### config.mk
export PLATFORM = ihp-sg13g2
export DESIGN_NAME = deserializer
export DESIGN_NICKNAME = d
export VERILOG_FILES = /design/src/rtl/deserializer.sv
export SDC_FILE = /design/constraint.sdc
export NUM_CORES = 1
export LEC_CHECK = 0
export ABC_AREA = 1
export BUFFER_PORTS_ARGS = -buffer_cell sg13g2_buf_2
export CELL_PAD_IN_SITES_DETAIL_PLACEMENT = 0
export CELL_PAD_IN_SITES_GLOBAL_PLACEMENT = 1
export CORE_ASPECT_RATIO = 0.9
export CORE_MARGIN = 20
export CORE_UTILIZATION = 40
export DETAILED_ROUTE_END_ITERATION = 6
export PLACE_DENSITY = 0.86
export SLEW_MARGIN = 10
export SYNTH_ARGS = -nofsm -noshare
export SYNTH_HDL_FRONTEND = slang
export SYNTH_SLANG_ARGS = --single-unit
### constraint.sdc
create_clock -name clk -period 1 [get_ports clk]
set_input_delay 0.1 -clock clk [delete_from_list [all_inputs] [get_ports clk]]
set_output_delay 0.1 -clock clk [all_outputs]
set_load 0.03 [all_outputs]
### src/rtl/deserializer.sv
// MSB-first serial-to-parallel converter with a one-word holding register,
// a single-cycle delivery strobe and a sticky overflow flag.
module deserializer #(
  parameter int WIDTH       = 8,
  parameter int COUNT_WIDTH = 3
) (
  input  logic             clk,
  input  logic             reset,
  input  logic             ser_data,
  input  logic             ser_strobe,
  input  logic             ser_clear,
  output logic [WIDTH-1:0] par_data,
  input  logic             par_ready,
  output logic             par_strobe,
  output logic             overflow,
  output logic             is_empty
);

  typedef enum logic [1:0] {
    S_EMPTY   = 2'd0,
    S_STROBE  = 2'd1,
    S_PENDING = 2'd2
  } state_t;

  state_t                 state_r;
  logic [WIDTH-1:0]       shifter_r;
  logic [WIDTH-1:0]       shifter_next_s;
  logic [WIDTH-1:0]       word_s;
  logic [COUNT_WIDTH-1:0] bit_count_r;
  logic [COUNT_WIDTH-1:0] bit_count_next_s;
  logic                   complete_s;
  logic                   count_zero_next_s;

  // Shift datapath next-state; a clear discards any coincident bit.
  always_comb begin
    word_s     = {shifter_r[WIDTH-2:0], ser_data};
    complete_s = ser_strobe && !ser_clear &&
                 (bit_count_r == COUNT_WIDTH'(WIDTH - 1));
    if (ser_clear) begin
      shifter_next_s   = '0;
      bit_count_next_s = '0;
    end else if (ser_strobe) begin
      shifter_next_s   = word_s;
      bit_count_next_s = complete_s ? COUNT_WIDTH'(0)
                                    : bit_count_r + COUNT_WIDTH'(1);
    end else begin
      shifter_next_s   = shifter_r;
      bit_count_next_s = bit_count_r;
    end
    count_zero_next_s = (bit_count_next_s == COUNT_WIDTH'(0));
  end

  // Shift register and bit counter.
  always_ff @(posedge clk or posedge reset) begin
    if (reset) begin
      shifter_r   <= '0;
      bit_count_r <= '0;
    end else begin
      shifter_r   <= shifter_next_s;
      bit_count_r <= bit_count_next_s;
    end
  end

  // Output FSM with registered strobe, data, overflow and empty flags.
  always_ff @(posedge clk or posedge reset) begin
    if (reset) begin
      state_r    <= S_EMPTY;
      par_data   <= '0;
      par_strobe <= 1'b0;
      overflow   <= 1'b0;
      is_empty   <= 1'b1;
    end else begin
      case (state_r)
        S_EMPTY: begin
          if (complete_s) begin
            par_data   <= word_s;
            par_strobe <= par_ready;
            state_r    <= par_ready ? S_STROBE : S_PENDING;
            is_empty   <= 1'b0;
          end else begin
            par_strobe <= 1'b0;
            state_r    <= S_EMPTY;
            is_empty   <= count_zero_next_s;
          end
        end
        // par_ready is deliberately ignored here so strobes never abut.
        S_STROBE: begin
          par_strobe <= 1'b0;
          if (complete_s) begin
            par_data <= word_s;
            state_r  <= S_PENDING;
            is_empty <= 1'b0;
          end else begin
            state_r  <= S_EMPTY;
            is_empty <= count_zero_next_s;
          end
        end
        S_PENDING: begin
          if (complete_s) begin
            overflow <= 1'b1;
          end else begin
            overflow <= overflow;
          end
          par_strobe <= par_ready;
          state_r    <= par_ready ? S_STROBE : S_PENDING;
          is_empty   <= 1'b0;
        end
        default: begin
          par_strobe <= 1'b0;
          state_r    <= S_EMPTY;
          is_empty   <= count_zero_next_s;
        end
      endcase
    end
  end

endmodule

==> qor.log, run 1 <==
qor: detailed_routing.detail_route.wirelength 2539 µm
qor: timing.pins_over_their_fanout_limit 0
qor: synth.ys_ff_latch 22
qor: detailed_routing.detail_route.wirelength.metal2 1360 µm
qor: setup_path.capturing_point_of_the_worst_reg2reg_path par_data[5]
qor: clock_network.clock_latency 0.20 ns
qor: clock_network.cts_hold_repair.buffers 0
qor: timing.timing.slew.headroom 91.25%
qor: setup_path.setup.worst_path.class reg -> reg
qor: setup_path.critical-path-slowest-cell dfrbpq_1
qor: grt.maximum_number_of_pins_on_one_net_before_global_route_repair 9
qor: setup_path.crit_path_end par_data[5]
qor: timing.totalNegativeSetupSlack 0 ns
qor: detailed_routing.number_of_drc_markers_after_the_initial_detailed_route_iteration 54
qor: placed_design.port_buffers 16
qor: timing.timing.final.ws_setup 0.09546 ns
qor: placed_design.place_ws 0.08648 ns
qor: synth.count_of_different_cell_masters_after_synthesis 13
qor: outcome.run_status completed
qor: finish.syn2layout_area_growth 13.76%
qor: setup_path.worst_path_largest_cell_delay 0.22 ns
qor: finish.share_of_cells_above_drive_strength_1 22.14%
qor: die.std_cell_rows 15
qor: die.floorplan.die.width 109.0 µm
qor: synth.synth_net_count 109
qor: setup_path.critical-path-top-delay-family simple AND/OR/NAND/NOR gates
qor: die.tap_cells 0
qor: grt.globalRoute.totalOverflow 0
qor: detailed_routing.drc 0
qor: detailed_routing.dr_wl_metal4 22 µm
qor: power.power.static_leakage 128.8 nW
qor: setup_path.critical_path_required 1.08 ns
qor: synth.synth-seq-area-share 62.86%
qor: grt.number_of_global_route_vias_before_repair 747
qor: die.ioPinCount 17
qor: die.floorplan_die_area 11130 µm²
qor: power.share_of_total_power_in_combinational_logic 4.5%
qor: detailed_routing.ant_nets 0
qor: die.dieHeight 102.1 µm
qor: clock_network.post-cts-setup-buffer-count 0
qor: placed_design.dp_hpwl 1991 µm
qor: clock_network.cts_buffers 5
qor: timing.grt_setup_unrepaired false
qor: setup_path.worstSetupEndpointType flip-flop
qor: synth.synth.yosys.warnings 1
qor: setup_path.worstReg2RegStart bit_count_r[0]
qor: clock_network.number_of_gates_resized_after_cts 0
qor: die.placeableCoreArea 3892 µm²
qor: power.net_switching_power 0.2427 mW
qor: grt.grt_first_pass_wirelength 4104 µm
qor: detailed_routing.vias 699
qor: detailed_routing.vias_per_cell 5.336
qor: setup_path.worst-path-buf-inv 1
qor: placed_design.place.gp.congestion 0.5025
qor: min_path.timing.hold.worst.class in -> reg
qor: setup_path.crit_chain nand2_2 > nor2_2 > nand3_1 > nor2_2 > buf_4 > nand2_1 > nand2_1
qor: setup_path.worstRegToRegCells 7
qor: setup_path.timing.reg2reg.setup_slack 0.1 ns
qor: clock_network.cts.clk_slew.worst_paths 0.07 ns
qor: finish.postLayoutCellArea 1950 µm²
qor: clock_network.htree_levels 2
qor: timing.final-hold-violation-count 0
qor: timing.max_freq 1106 MHz
qor: detailed_routing.detail_route.first_pass.iterations 4
qor: finish.antenna_cells 0
qor: synth.synth_cells 103
qor: clock_network.cts.root.buffer_cell buf_2
qor: power.clkPwrFrac 18.6%
qor: grt.antenna_found_initial 0
qor: power.power_density 810.3 nW/µm²
qor: timing.fin_crit_sh 90.45%
qor: setup_path.worst-endpoint-arrival 0.98 ns
qor: power.worst_ir_drop_vdd 8.144 mV
qor: timing.setup_viol 0
qor: timing.final.min_clock_period 0.9045 ns
qor: die.initial_core_util 44.06%
qor: setup_path.worst_setup_path_start_kind flip-flop
qor: setup_path.timing.critical_path.from bit_count_r[0]
qor: synth.post_synth_instance_area 1715 µm²
qor: setup_path.timing.critical_path.depth 7
qor: power.netSwitchingFraction 15.36%
qor: synth.synth_area_per_cell 16.65 µm²
qor: timing.timing.final.max_slew_violations 0
qor: flow_run.max_cap_violations 0
qor: timing.fin_worst_skew 0.004563 ns
qor: clock_network.numClockSinks 22
qor: setup_path.crit_path_max_fanout 8
qor: detailed_routing.wl_per_cell 19.38 µm
qor: power.p_int 1.338 mW
qor: detailed_routing.routed-wl-metal3 1155 µm
qor: power.sequentialPowerShare 76.9%
qor: clock_network.clock_tree_from_tritoncts built
qor: grt.grt.total_usage 3.418%
qor: placed_design.post_dp_cell_area 1892 µm²
qor: timing.worst_pin_slew 0.2195 ns
qor: finish.final_nets 137
qor: clock_network.cts.path.max_buffers 2
-- worst register-to-register path, stage by stage (launching register included) --
cell and delay, ns:
dfrbpq_1 0.22, nand2_2 0.07, nor2_2 0.05, nand3_1 0.12, nor2_2 0.10, buf_4 0.13
nand2_1 0.06, nand2_1 0.04
-- worst min path at each step --
stage                             from           end  depth (start not counted)
final                         ser_data  shifter_r[0]                          3
after global routing          ser_data   par_data[0]                          3
after CTS                     ser_data   par_data[0]                          3
after detailed placement  shifter_r[2]   par_data[3]                          2
after global placement        overflow      overflow                          1
after floorplan               ser_data   par_data[0]                          2
-- final cells by class --
type	instances	area, µm²
Multi-Input combinational cell	63	522.5
Fill cell	227	1941
Clock buffer	5	45.36
Inverter	15	81.65
Clock inverter	2	10.89
Timing Repair Buffer	24	212.3
Sequential cell	22	1078
-- cell families after synthesis --
family	share of synthesized area, %
flops	62.86
buf+inv	6.667
compound gates	5.291
simple gates	25.19
-- state kept, by name, indices dropped and copies added (netlist names) --
register,count
state_r,1
par_strobe,1
is_empty,1
shifter_r,7
bit_count_r,3
par_data,8
overflow,1
-- power groups by stage --
stage	Clock (mW)	Combinational (mW)	Sequential, mW
2_1_floorplan	0	0.0449	1.24
3_3_place_gp	0	0.0703	1.24
3_5_place_dp	0	0.0717	1.24
4_1_cts	0.297	0.0722	1.22
5_1_grt	0.335	0.0810	1.21
6_report	0.294	0.0709	1.22
-- layer usage --
layer   vias to the layer above  share of wire (%)  track usage [%]
Metal4                        0               0.87                0
Metal5                        -                  0                0
Metal2                      304                 54            8.294
Metal1                      389                  -                -
Metal3                        6                 45            5.693
-- placed cells by master (no fill, tap or decap) --
cell type | synthesis | routed
nand3_1 | 11 | 11
a21oi_1 | 3 | 3
inv_1 | 15 | 17
nor2_2 | 5 | 5
nand2_1 | 30 | 30
dfrbpq_1 | 22 | 22
buf_1 | 0 | 6
nand2b_1 | 2 | 2
buf_4 | 1 | 1
nor2b_1 | 1 | 1
buf_2 | 2 | 22
nand2_2 | 1 | 1
o21ai_1 | 7 | 7
nor2_1 | 3 | 3
-- Yosys cell counts --
master | number | area share (%)
a21oi_1 | 3 | 1.6
nor2_1 | 3 | 1.3
nand2_2 | 1 | 0.63
nand2_1 | 30 | 13
o21ai_1 | 7 | 3.7
nor2_2 | 5 | 3.2
buf_4 | 1 | 0.85
buf_2 | 2 | 1.1
nor2b_1 | 1 | 0.53
nand2b_1 | 2 | 1.1
nand3_1 | 11 | 5.8
dfrbpq_1 | 22 | 63
inv_1 | 15 | 4.8
-- metrics by stage --
step / hold slack (ns) / total power [mW] / util (%) / std cells
after global placement: 0.2750 / 1.308 / 48.62 / 124
after CTS: 0.06983 / 1.584 / 50.07 / 131
after floorplan: 0.1973 / 1.283 / - / 103
after detailed placement: 0.2756 / 1.310 / 48.62 / 124
final: 0.07339 / 1.581 / 50.12 / 131
after global routing: 0.05375 / 1.629 / 50.12 / 131
(Power assumes the default switching activity.)
==> run 2: changes to the inputs <==
CORE_ASPECT_RATIO = unset   (was 0.9)
CORE_UTILIZATION = 43   (was 40)
PLACE_DENSITY = 0.91   (was 0.86)
SETUP_SLACK_MARGIN = 0.1   (was unset)
==> run 2 against run 1 <==
Cell area is 4.0% higher. Via count increased by 4.1%. Flip-flop and latch count is the same. Global-route usage grew 0.38 points. Utilization rose by 6.8 points. Combinational power up 3%. Clock skew fell by 0.0014 ns. Critical path type unchanged. Largest cell class unchanged.
==> qor.log, run 2 (synthesized netlist as in run 1, its figures left out) <==
qor: power.power.static_leakage 103.9 nW [was 128.8 nW]
qor: setup_path.worst_path_largest_cell_delay 0.21 ns [was 0.22 ns]
qor: setup_path.crit_chain nand2_2 > nor2_2 > nand3_1 > nor2_2 > buf_8 > nand2_1 > nand2_2 [was nand2_2 > nor2_2 > nand3_1 > nor2_2 > buf_4 > nand2_1 > nand2_1]
qor: setup_path.critical-path-slowest-cell dfrbpq_2 [was dfrbpq_1]
qor: clock_network.cts.path.max_buffers 2 [unchanged]
qor: timing.pins_over_their_fanout_limit 0 [unchanged]
qor: timing.fin_crit_sh 85.97% [was 90.45%]
qor: finish.layout_top_registers par_data: 8 flops, shifter_r: 7 flops, bit_count_r: 3 flops [unchanged]
qor: die.placeableCoreArea 3565 µm² [was 3892 µm²]
qor: clock_network.clock_latency 0.19 ns [was 0.20 ns]
qor: clock_network.clock_tree_from_tritoncts built [unchanged]
qor: timing.totalNegativeSetupSlack 0 ns [unchanged]
qor: timing.grt_setup_unrepaired false [unchanged]
qor: setup_path.worst-endpoint-arrival 0.94 ns [was 0.98 ns]
qor: setup_path.worstSetupEndpointType flip-flop [unchanged]
qor: timing.fin_hold_ws 0.07348 ns [was 0.07339 ns]
qor: outcome.run_status completed [unchanged]
qor: finish.syn2layout_area_growth 18.31% [was 13.76%]
qor: finish.mostFrequentLayoutCell nand2_1 [unchanged]
qor: timing.timing.final.max_slew_violations 0 [unchanged]
qor: setup_path.worst_setup_path_start_kind flip-flop [unchanged]
qor: die.floorplan.die.width 103.1 µm [was 109.0 µm]
qor: die.initial_core_util 48.09% [was 44.06%]
qor: detailed_routing.number_of_drc_markers_after_the_initial_detailed_route_iteration 58 [was 54]
qor: detailed_routing.detail_route.wirelength 2702 µm [was 2539 µm]
qor: grt.grt_first_pass_wirelength 4377 µm [was 4104 µm]
qor: timing.fin_worst_skew 0.003157 ns [was 0.004563 ns]
qor: detailed_routing.vias_per_cell 5.275 [was 5.336]
qor: clock_network.cts.root.buffer_cell buf_2 [unchanged]
qor: setup_path.critical_path_required 1.08 ns [about the same]
qor: die.dieHeight 103.1 µm [was 102.1 µm]
qor: grt.grt.total_usage 3.802% [was 3.418%]
qor: detailed_routing.detail_route.first_pass.iterations 4 [unchanged]
qor: detailed_routing.drc 0 [unchanged]
qor: placed_design.port_buffers 16 [unchanged]
qor: flow_run.max_cap_violations 0 [unchanged]
qor: finish.final_nets 144 [was 137]
qor: clock_network.cts_hold_repair.buffers 0 [unchanged]
qor: grt.maximum_number_of_pins_on_one_net_before_global_route_repair 9 [unchanged]
qor: clock_network.numClockSinks 22 [unchanged]
qor: finish.top_register par_data [unchanged]
qor: finish.mostFrequentLayoutCells nand2_1, buf_2, dfrbpq_1 [was nand2_1, dfrbpq_1, buf_2]
qor: clock_network.htree_levels 2 [unchanged]
qor: clock_network.cts.clk_slew.worst_paths 0.06 ns [was 0.07 ns]
qor: min_path.timing.hold.worst.class in -> reg [unchanged]
qor: finish.share_of_cells_above_drive_strength_1 24.64% [was 22.14%]
qor: die.ioPinCount 17 [unchanged]
qor: grt.globalRoute.totalOverflow 0 [unchanged]
qor: grt.number_of_global_route_vias_before_repair 783 [was 747]
qor: detailed_routing.wl_per_cell 19.58 µm [was 19.38 µm]
qor: placed_design.dp_hpwl 2066 µm [was 1991 µm]
qor: grt.antenna_found_initial 0 [unchanged]
qor: setup_path.setup.worst_path.class reg -> reg [unchanged]
qor: timing.timing.slew.headroom 92.31% [was 91.25%]
qor: timing.final-hold-violation-count 0 [unchanged]
qor: timing.setup_viol 0 [unchanged]
qor: clock_network.cts_buffers 5 [unchanged]
qor: die.floorplan_die_area 10640 µm² [was 11130 µm²]
qor: detailed_routing.vias 728 [was 699]
qor: setup_path.crit_path_max_fanout 8 [unchanged]
qor: power.power_density 777.8 nW/µm² [was 810.3 nW/µm²]
qor: finish.max_ffs_per_register 8 [unchanged]
qor: detailed_routing.ant_nets 0 [unchanged]
qor: placed_design.place.gp.congestion 0.4793 [was 0.5025]
qor: die.tap_cells 0 [unchanged]
qor: timing.worst_pin_slew 0.1928 ns [was 0.2195 ns]
qor: power.worst_ir_drop_vdd 7.586 mV [was 8.144 mV]
qor: finish.antenna_cells 0 [unchanged]
qor: timing.final.min_clock_period 0.8597 ns [was 0.9045 ns]
qor: timing.max_freq 1163 MHz [was 1106 MHz]
qor: die.std_cell_rows 15 [unchanged]
[run 2: cell count changes in the layout (fill, tap and decap cells not counted), sizes merged]
cell	change
buf	+7
[run 2: worst paths after layout]
check | start | to | slack [ns] | depth (start not counted)
hold reg to reg | overflow | overflow | 0.30 | 1
hold / removal | ser_data | par_data[0] | 0.07 | 3
min in group asynchronous | reset | shifter_r[6] | 0.26 | 2
max in group asynchronous | reset | shifter_r[5] | 0.56 | 3
setup reg to reg | bit_count_r[0] | par_data[4] | 0.14 | 7
setup / recovery | bit_count_r[0] | par_data[4] | 0.14 | 7
[run 2: timing repair]
item / in CTS / in global routing
pin swaps: 1 / 4
endpoints found under the hold margin: 0 / 0
setup buffers: 1 / 6
resized for setup: 0 / 6
setup endpoints to repair: 2 / 9
[run 2: final cells by class]
type / instances / area, µm²
Fill cell: 207 / 1537
Clock buffer: 5 / 45.36
Multi-Input combinational cell: 63 / 529.8
Sequential cell: 22 / 1080
Clock inverter: 2 / 10.89
Timing Repair Buffer: 31 / 281.2
Inverter: 15 / 81.65
[run 2: metal layers]
metal   GRT usage (%)  wire [µm]  up-vias
Metal5              0          0        -
Metal4              0         48        0
Metal3          6.983       1253       11
Metal2          8.364       1400      313
Metal1              -          -      404
[run 2: where the power goes]
group,total (mW),switching [mW],internal (mW)
sequential,1.22,0.00853,1.21
combinational,0.0728,0.0469,0.0258
clock,0.287,0.181,0.106
[run 2: through the flow]
| step | total power [mW] | cells | setup slack [ns] | cell area, µm² | util (%) |
|---|---|---|---|---|---|
| floorplan | 1.283 | 103 | 0.2364 | 1715 | - |
| global placement | 1.309 | 124 | 0.1359 | 1896 | 53.18 |
| detailed placement | 1.311 | 124 | 0.09653 | 1896 | 53.18 |
| CTS | 1.588 | 132 | 0.1080 | 1960 | 54.96 |
| global route | 1.634 | 138 | 0.09475 | 2029 | 56.90 |
| finish | 1.578 | 138 | 0.1403 | 2029 | 56.90 |
[run 2: worst max-delay path: cells and delay by family, from the launching register on]
kind	cells	cell delay [ns]
AND/OR/NAND/NOR	6	0.44
buffers and inverters	1	0.10
flip-flops	1	0.21
